--- src/rtl/ldl_hs_master_pkg.sv ---
// ---------------------------------------------------------------------------
// ldl_hs_master_pkg
//  Shared definitions for the LDL 4-phase req/ack link, master side.
//  - ldl_state_e        : handshake FSM state encoding
//  - LDL_TO_CYCLES_DEF  : default number of clk_m cycles spent in REQ before
//                         the transfer is abandoned with an error
//  - ldl_to_limit       : converts a cycle count into the counter's limit width
// ---------------------------------------------------------------------------
package ldl_hs_master_pkg;

    typedef enum logic [1:0] {
        LDL_IDLE = 2'd0,
        LDL_REQ  = 2'd1,
        LDL_REL  = 2'd2
    } ldl_state_e;

    localparam int LDL_TO_CYCLES_DEF = 200;

    // A limit of zero means "never expire"; the value is simply truncated to
    // the counter width, so callers must pick a width that holds it.
    function automatic logic [15:0] ldl_to_limit(input int cycles);
        return 16'(cycles);
    endfunction

endpackage

--- src/rtl/ldl_to_counter.sv ---
// ---------------------------------------------------------------------------
// ldl_to_counter
//  Saturating cycle counter used to time out an unanswered request.
//  Ports:
//   clk_m    in   master-domain clock
//   reset_m  in   asynchronous active-low reset
//   clear    in   restart the count at zero (has priority over enable)
//   enable   in   advance the count by one this cycle
//   limit    in   expiry threshold in cycles; 0 disables expiry
//   expire   out  high while count == limit-1, i.e. on the limit-th cycle
// ---------------------------------------------------------------------------
module ldl_to_counter #(
    parameter int TO_W = 8
) (
    input  logic            clk_m,
    input  logic            reset_m,
    input  logic            clear,
    input  logic            enable,
    input  logic [TO_W-1:0] limit,
    output logic            expire
);

    logic [TO_W-1:0] count_reg;
    logic [TO_W-1:0] count_next;

    always_comb begin
        count_next = count_reg;
        if (clear) begin
            count_next = '0;
        end else if (enable && (count_reg != {TO_W{1'b1}})) begin
            // Saturate at all-ones so a stuck request can never wrap around
            // and appear "fresh" again.
            count_next = count_reg + 1'b1;
        end
    end

    always_ff @(posedge clk_m or negedge reset_m) begin
        if (!reset_m) begin
            count_reg <= '0;
        end else begin
            count_reg <= count_next;
        end
    end

    assign expire = (limit != '0) && (count_reg == (limit - 1'b1));

endmodule

--- src/rtl/ldl_hs_master.sv ---
// ---------------------------------------------------------------------------
// ldl_hs_master
//  Master side of the LDL 4-phase req/ack link, clk_m domain. Turns single
//  Wishbone classic cycles into a req/ack handshake towards a remote domain
//  and returns ack (or a timeout error) to the local bus.
//  Ports:
//   clk_m, reset_m         clock, asynchronous active-low reset
//   wb_cyc_i, wb_stb_i     Wishbone cycle / strobe
//   wb_we_i                1 = write, 0 = read
//   wb_adr_i, wb_dat_i     transfer address / write data
//   wb_dat_o               read data, valid with wb_ack_o
//   wb_ack_o, wb_err_o     one-cycle completion / timeout pulses
//   req_o                  4-phase request to remote domain
//   adr_o, dat_o, we_o     transfer fields, stable while req_o = 1
//   rdat_i                 remote read data, stable while remote ack is high
//   ack_sync_i             remote ack, already synchronised into clk_m
// ---------------------------------------------------------------------------
module ldl_hs_master
    import ldl_hs_master_pkg::*;
#(
    parameter int AW        = 8,
    parameter int DW        = 32,
    parameter int TO_W      = 8,
    parameter int TO_CYCLES = LDL_TO_CYCLES_DEF
) (
    input  logic          clk_m,
    input  logic          reset_m,
    input  logic          wb_cyc_i,
    input  logic          wb_stb_i,
    input  logic          wb_we_i,
    input  logic [AW-1:0] wb_adr_i,
    input  logic [DW-1:0] wb_dat_i,
    output logic [DW-1:0] wb_dat_o,
    output logic          wb_ack_o,
    output logic          wb_err_o,
    output logic          req_o,
    output logic [AW-1:0] adr_o,
    output logic [DW-1:0] dat_o,
    output logic          we_o,
    input  logic [DW-1:0] rdat_i,
    input  logic          ack_sync_i
);

    localparam logic [15:0]     LIMIT_FULL = ldl_to_limit(TO_CYCLES);
    localparam logic [TO_W-1:0] TO_LIMIT   = LIMIT_FULL[TO_W-1:0];

    ldl_state_e    state_reg, state_next;
    logic          req_reg, req_next;
    logic          ack_reg, ack_next;
    logic          err_reg, err_next;
    logic [DW-1:0] rdat_reg, rdat_next;
    logic [AW-1:0] adr_reg, adr_next;
    logic [DW-1:0] wdat_reg, wdat_next;
    logic          we_reg, we_next;

    logic          cnt_clear;
    logic          cnt_enable;
    logic          cnt_expire;
    logic          wb_active;

    assign wb_active = wb_cyc_i & wb_stb_i;

    ldl_to_counter #(
        .TO_W (TO_W)
    ) u_to_counter (
        .clk_m   (clk_m),
        .reset_m (reset_m),
        .clear   (cnt_clear),
        .enable  (cnt_enable),
        .limit   (TO_LIMIT),
        .expire  (cnt_expire)
    );

    always_comb begin
        state_next = state_reg;
        req_next   = req_reg;
        ack_next   = 1'b0;
        err_next   = 1'b0;
        rdat_next  = rdat_reg;
        adr_next   = adr_reg;
        wdat_next  = wdat_reg;
        we_next    = we_reg;
        cnt_clear  = 1'b0;
        cnt_enable = 1'b0;

        case (state_reg)
            LDL_IDLE: begin
                // A still-high ack here is left over from the previous
                // handshake (or spurious); starting now would break 4-phase.
                if (wb_active && !ack_sync_i) begin
                    state_next = LDL_REQ;
                    req_next   = 1'b1;
                    adr_next   = wb_adr_i;
                    wdat_next  = wb_dat_i;
                    we_next    = wb_we_i;
                    cnt_clear  = 1'b1;
                end
            end
            LDL_REQ: begin
                // Ack is tested first so it wins over a same-cycle expiry.
                if (ack_sync_i) begin
                    req_next   = 1'b0;
                    // Remote transfer completes regardless; the bus only
                    // sees the ack if the master is still waiting for it.
                    ack_next   = wb_active;
                    if (!we_reg) begin
                        rdat_next = rdat_i;
                    end
                    state_next = LDL_REL;
                end else begin
                    cnt_enable = 1'b1;
                    if (cnt_expire) begin
                        req_next   = 1'b0;
                        err_next   = 1'b1;
                        state_next = LDL_REL;
                    end
                end
            end
            LDL_REL: begin
                // Wait for the remote side to finish its half of the
                // handshake; new strobes are simply not serviced yet.
                if (!ack_sync_i) begin
                    state_next = LDL_IDLE;
                end
            end
            default: begin
                state_next = LDL_IDLE;
                req_next   = 1'b0;
            end
        endcase
    end

    always_ff @(posedge clk_m or negedge reset_m) begin
        if (!reset_m) begin
            state_reg <= LDL_IDLE;
            req_reg   <= 1'b0;
            ack_reg   <= 1'b0;
            err_reg   <= 1'b0;
            rdat_reg  <= '0;
            adr_reg   <= '0;
            wdat_reg  <= '0;
            we_reg    <= 1'b0;
        end else begin
            state_reg <= state_next;
            req_reg   <= req_next;
            ack_reg   <= ack_next;
            err_reg   <= err_next;
            rdat_reg  <= rdat_next;
            adr_reg   <= adr_next;
            wdat_reg  <= wdat_next;
            we_reg    <= we_next;
        end
    end

    assign req_o    = req_reg;
    assign wb_ack_o = ack_reg;
    assign wb_err_o = err_reg;
    assign wb_dat_o = rdat_reg;
    assign adr_o    = adr_reg;
    assign dat_o    = wdat_reg;
    assign we_o     = we_reg;

endmodule

--- config.mk ---
export PLATFORM = ihp-sg13g2
export DESIGN_NAME = ldl_hs_master
export DESIGN_NICKNAME = d
export VERILOG_FILES = /design/src/rtl/ldl_hs_master_pkg.sv /design/src/rtl/ldl_to_counter.sv /design/src/rtl/ldl_hs_master.sv
export SDC_FILE = /design/constraint.sdc
export NUM_CORES = 1
export LEC_CHECK = 0
export BUFFER_PORTS_ARGS = -buffer_cell sg13g2_buf_2
export CAP_MARGIN = 5
export CORE_MARGIN = 20
export CORE_UTILIZATION = 30
export DETAILED_ROUTE_END_ITERATION = 8
export SLEW_MARGIN = 30
export SYNTH_ARGS = -nofsm -noshare
export SYNTH_HDL_FRONTEND = slang
export SYNTH_HIERARCHICAL = 1
export SYNTH_SLANG_ARGS = --single-unit
export TNS_END_PERCENT = 30
--- constraint.sdc ---
create_clock -name clk_m -period 1 [get_ports clk_m]
set_clock_uncertainty 0.05 [all_clocks]
set_input_delay 0.05 -clock clk_m [delete_from_list [all_inputs] [get_ports clk_m]]
set_output_delay 0.05 -clock clk_m [all_outputs]
set_load 0.1 [all_outputs]
==> out/qor.csv, run 1 <==
stage;metric;value;unit
status;outcome;finished with violations;
status;failing checks;fanout limit, setup timing;
floorplan;# Taps;0;
place;I/O Buffers;153;
worst_hold_path;HP Class;in2async;
pwr;VDD IR-drop max;0.0167;V
floorplan;FP Rows;38;
setup_path;CP startpoint kind;flop;
place;Final GP Congestion;0.590;
setup_path;r2r endpoint;req_o$_DFFE_PN0P_;
sta;max-fanout violation count;1;
synthesis;Area contributors post-synth;dfrbpq_1 65%, mux2_1 20%, buf_8 1.4%;
synthesis;top-count cell post-synth;dfrbpq_1;
setup_path;CP endpoint kind;flop;
clock_network;deepest clock path buffer count;2;
setup_path;crit path from;u_to_counter/count_reg[3]$_DFFE_PN0P_;
finish;n_diodes;0;
global_routing;Overall Global Routing Usage;6.29;%
pwr;Power Density;1470;nW/um^2
setup_path;critical path class;reg2reg;
floorplan;Die Y;187;um
setup_path;worst r2r src;u_to_counter/count_reg[3]$_DFFE_PN0P_;
synthesis;syn avg cell area;26.0;sq um
sta;max_slew headroom;90.6;%
clock_network;H-tree depth;4;
global_routing;grt ovf;0;
synthesis;register bit total from synthesis;86;
clock_network;Clock transition at path regs;0.03;ns
synthesis;yosys warns;4;
floorplan;# IOs;154;
synthesis;post-synthesis cell type count;32;
global_routing;vias in the first global route;3332;
setup_path;CP Data Arrival Time;1.33;ns
sta;PnR worst setup slack;-0.199;ns
floorplan;die width;187;um
sta;Final Hold Vio Count;0;
global_routing;largest net degree at the start of global routing;17;
finish;post-route insts no fill;598;
synthesis;ys flop type;dfrbpq_1;
clock_network;CTS tree;done;
sta;unrepaired setup endpoints after global routing;true;
finish;final core occ;51.9;%
clock_network;CTS Buf Count;17;
floorplan;CORE AREA;21100;sq um
sta;achievable frequency;834;MHz
sta;final setup vio count;61;
pwr;Leak;0.749;uW
synthesis;Commonest cells post-synth;86 x dfrbpq_1, 72 x mux2_1, 11 x nor2_1;
sta;Period Utilization, post-route;120;%
global_routing;initial antenna violation count;0;
floorplan;die area;35100;sq um
synthesis;register area share after synthesis;64.6;%
detailed_routing;DRT antenna net count;0;
synthesis;Synth area leader;dfrbpq_1;
setup_path;crit-path max FO;4;
detailed_routing;Pre-antenna DRT Iters;4;
place;Post-Place Cells;480;
place;DP Wirelength;11900;um
synthesis;Post-Syn Area;6520;sq um
sta;Worst Tran Pin Value;0.235;ns
detailed_routing;Iter 0 DRT Violations;103;
detailed_routing;WL/cell;27.6;um
detailed_routing;DR vias/cell;5.14;
finish;# nets final;668;
clock_network;Root Driver;buf_8;
clock_network;Skew-Pair Late Insertion Delay;0.29;ns
global_routing;first-pass GRT wire length;24800;um
clock_network;clock sink count;86;
finish;Area Overhead vs Synth;67.9;%
flow_run;Max-Cap Viols;0;
finish;share of cells above drive strength 1;36.0;%
synthesis;share of the synthesized area in the top cell type;64.6;%
setup_path;worst reg-to-reg path cell count;8;
floorplan;starting density of the core;30.9;%
detailed_routing;WL final;16500;um
sta;minimum clock period;1.20;ns
setup_path;Req. time, crit path;1.13;ns
detailed_routing;# DRC;0;
synthesis;Post-Syn Instances;251;
detailed_routing;Via Count;3075;
setup_path;worst reg2reg setup slack;-0.20;ns
sta;final max-slew violation count;0;
## power by group
group          internal (uW)  total (uW)  switching, uW
logic                   1520        6020           4500
clock network           2420        3500           1080
registers               6150        6520            368
## layout by cell type, fill, tap and decap left out, types with 6 or more instances in the layout
| master | instances |
|---|---|
| buf_2 | 171 |
| dfrbpq_1 | 83 |
| dlygate4sd3_1 | 76 |
| mux2_1 | 72 |
| buf_1 | 44 |
| buf_16 | 22 |
| tielo | 17 |
| inv_1 | 16 |
| nor2_1 | 9 |
| o21ai_1 | 8 |
| buf_8 | 7 |
| tiehi | 7 |
| nand2_1 | 6 |
## how the worst max path moves through the flow
stage / endpoint / slack, ns
after detailed placement: req_o$_DFFE_PN0P_ / -0.20
final: req_o$_DFFE_PN0P_ / -0.20
after floorplan: adr_o[0]$_DFFE_PN0P_ / -0.14
after global routing: req_o$_DFFE_PN0P_ / -0.27
after CTS: req_o$_DFFE_PN0P_ / -0.16
after global placement: req_o$_DFFE_PN0P_ / -0.18
## kinds of logic (layout without fill, tap and decap cells)
logic type      after synthesis  after routing  synth area share [%]
simple gates                 50             50                  7.49
compound gates               17             17                  2.62
other cells                   2             24                 0.223
xor+xnor                      8              8                  1.78
buf+inv                      14            339                  2.59
flops                        86             86                  64.6
mux                          74             74                  20.7
## area by class of cell
class                           count  area, sq um
Timing Repair Buffer              306         3570
Multi-Input combinational cell    149         2140
Clock inverter                     10         54.4
Inverter                            6         32.7
Tie cell                           24          174
Sequential cell                    86         4220
Clock buffer                       17          749
Fill cell                        1112        10200
## critical path, stage by stage (launching register included)
cell,delay (ns)
dfrbpq_2,0.18
xnor2_1,0.12
nor3_2,0.09
a221oi_1,0.10
or3_1,0.15
a221oi_1,0.09
buf_2,0.12
o21ai_1,0.07
a21o_1,0.12
## per-layer routing
layer	up-vias	GRT usage, %	wire, um
Metal1	1625	-	-
Metal2	1428	17.0	10100
Metal3	22	9.05	6320
Metal4	0	0.0757	125
Metal5	-	0	0
## metrics by stage
| step | worst slack, ns | hold slack [ns] | setup TNS, ns | instance area (sq um) | total power (uW) |
|---|---|---|---|---|---|
| 6_report | -0.199 | 0.0888 | -3.20 | 10900 | 16000 |
| 5_1_grt | -0.271 | 0.0883 | -8.47 | 10900 | 16500 |
| 4_1_cts | -0.161 | 0.0889 | -4.57 | 10800 | 16100 |
| 3_5_place_dp | -0.199 | 0.172 | -2.68 | 8580 | 12300 |
| 3_3_place_gp | -0.182 | 0.168 | -2.10 | 8580 | 12300 |
| 2_1_floorplan | -0.137 | 0.0863 | -5.79 | 6680 | 10900 |
## timing repair
item	in CTS	in global routing
hold buffers	76	0
setup buffers	8	7
cloned	0	0
resized for setup	13	10
endpoints found under the setup margin	55	81
pin swaps	12	8
endpoints found under the hold margin	76	0
(Power assumes the default switching activity.)
==> run 2, diff against run 1 <==
- HOLD_SLACK_MARGIN: default -> 0.06
- SETUP_SLACK_MARGIN: default -> 0.1
==> run 2 against run 1 <==
  * The run still ends with fanout limit, setup timing unresolved
  * Combinational power rose by 1%
  * Power rose by 1.1%
  * Count of clock-buffer cells in the layout rose by 5
  * Sequential power barely moved
  * Global-route usage rose by 0.29 points
  * Register-to-register slack improved by 0.03 ns
==> out/qor.csv, run 2 (synthesis results as in run 1) <==
stage;metric;value;unit
detailed_routing;# DRC;0;
pwr;Leak;0.740;uW
place;Final GP Congestion;0.601;
finish;# nets final;681;
sta;max-fanout violation count;1;
pwr;Flop pwr share;40.3;%
finish;share of cells above drive strength 1;36.0;%
finish;most frequent cells in the layout;174 x buf_2, 82 x dfrbpq_1, 77 x dlygate4sd3_1;
setup_path;worst reg-to-reg path cell count;8;
finish;Area Overhead vs Synth;71.5;%
worst_hold_path;hold path depth;5;
clock_network;H-tree depth;4;
clock_network;CTS Buf Count;17;
detailed_routing;WL final;17100;um
pwr;Combinational Power Share;37.5;%
pwr;Psw;6030;uW
finish;most common cell after layout, fill and taps aside;buf_2;
global_routing;largest net degree at the start of global routing;17;
global_routing;initial antenna violation count;0;
sta;unrepaired setup endpoints after global routing;true;
sta;final setup vio count;85;
worst_hold_path;HP Class;in2reg;
sta;final max-slew violation count;0;
finish;finished layout cell area;11200;sq um
pwr;clock share of power;22.2;%
setup_path;critical path class;reg2reg;
pwr;VDD IR-drop max;0.00943;V
floorplan;CORE AREA;21100;sq um
floorplan;starting density of the core;30.9;%
detailed_routing;Via Count;3094;
clock_network;Root Driver;buf_8;
setup_path;worst r2r src;u_to_counter/count_reg[3]$_DFFE_PN0P_;
pwr;switching power share of the total;37.2;%
sta;PnR worst setup slack;-0.174;ns
clock_network;Skew-Pair Late Insertion Delay;0.29;ns
place;I/O Buffers;153;
floorplan;# Taps;0;
place;Cell Area, Placed;8670;sq um
setup_path;worst reg2reg setup slack;-0.17;ns
setup_path;Req. time, crit path;1.13;ns
sta;Fin Hold WS;0.148;ns
worst_hold_path;Worst Hold Path EP;dat_o[2]$_DFFE_PN0P_;
status;outcome;finished with violations;
detailed_routing;DRT antenna net count;0;
setup_path;r2r endpoint;req_o$_DFFE_PN0P_;
setup_path;crit-path max FO;4;
clock_network;clock sink count;86;
detailed_routing;DR vias/cell;5.02;
floorplan;# IOs;154;
status;failing checks;fanout limit, setup timing;
detailed_routing;WL/cell;27.7;um
worst_hold_path;Hold Startpoint;ack_sync_i;
sta;Period Utilization, post-route;117;%
clock_network;CTS tree;done;
setup_path;CP Data Arrival Time;1.30;ns
detailed_routing;Pre-antenna DRT Iters;4;
pwr;Pint;10200;uW
sta;minimum clock period;1.17;ns
setup_path;crit path from;u_to_counter/count_reg[3]$_DFFE_PN0P_;
setup_path;CP endpoint kind;flop;
clock_network;Clock transition at path regs;0.03;ns
floorplan;die area;35100;sq um
sta;Final Hold Vio Count;0;
global_routing;vias in the first global route;3432;
floorplan;Die Y;187;um
pwr;Power Total;16200;uW
detailed_routing;Iter 0 DRT Violations;139;
pwr;Power Density;1450;nW/um^2
finish;n_diodes;0;
global_routing;grt ovf;0;
sta;achievable frequency;852;MHz
global_routing;first-pass GRT wire length;25600;um
flow_run;Max-Cap Viols;0;
sta;Worst Tran Pin Value;0.232;ns
place;DP Wirelength;11900;um
global_routing;Overall Global Routing Usage;6.58;%
floorplan;FP Rows;38;
finish;final core occ;53.0;%
sta;max_slew headroom;90.7;%
clock_network;deepest clock path buffer count;2;
floorplan;die width;187;um
setup_path;CP startpoint kind;flop;
run 2: changes by cell type in the layout (fill, tap and decap cells not counted), moves of 3 or more:
cell and change:
buf_4 -3, buf_8 +4, buf_2 +3, buf_1 +12
run 2: worst max path at each step:
stage                     cells past startpoint                       end
final                                         8         req_o$_DFFE_PN0P_
after global routing                          8  state_reg[1]$_DFFE_PN0P_
after CTS                                     8         req_o$_DFFE_PN0P_
after detailed placement                      8         req_o$_DFFE_PN0P_
after global placement                        8         req_o$_DFFE_PN0P_
after floorplan                               7         req_o$_DFFE_PN0P_
run 2: per-layer routing:
layer | wire, um | vias to the layer above | global-route usage, %
Metal1 | - | 1657 | -
Metal2 | 9830 | 1413 | 17.1
Metal3 | 7090 | 24 | 10.1
Metal4 | 157 | 0 | 0
Metal5 | 0 | - | 0
run 2: cell type report:
type                    instances  area (sq um)
clock buffers                  22           786
clock inverters                10          54.4
fillers                      1100          9920
inverters                       6          32.7
multi-input cells             149          2150
flip-flops and latches         86          4220
tie cells                      24           174
repair buffers                319          3760
run 2: critical path: stages (launching register included):
cell      delay [ns]
dfrbpq_2        0.18
xnor2_1         0.11
nor3_2          0.08
a221oi_1        0.09
or3_1           0.15
a221oi_1        0.09
buf_2           0.12
o21ai_1         0.06
a21o_1          0.12
run 2: metrics by stage:
| step | instances | setup TNS, ns | worst slack [ns] |
|---|---|---|---|
| after detailed placement | 482 | -2.96 | -0.182 |
| final | 616 | -6.95 | -0.174 |
| after CTS | 607 | -3.49 | -0.182 |
| after floorplan | 273 | -5.18 | -0.131 |
| after global placement | 482 | -2.19 | -0.161 |
| after global routing | 616 | -10.92 | -0.260 |
run 2: repair_timing:
item / CTS / global route
resized for setup: 15 / 10
setup endpoints to repair: 85 / 85
setup buffers: 16 / 9
hold buffers: 77 / 0
hold endpoints to repair: 80 / 0
pin swaps: 10 / 9
run 2: power groups by stage:
| stage | Sequential (uW) | Combinational [uW] | Clock, uW |
|---|---|---|---|
| final | 6540 | 6080 | 3590 |
| after global routing | 6650 | 6280 | 3800 |
| after CTS | 6530 | 6030 | 3670 |
| after detailed placement | 6560 | 5780 | 0 |
| after global placement | 6510 | 5770 | 0 |
| after floorplan | 10200 | 752 | 0 |
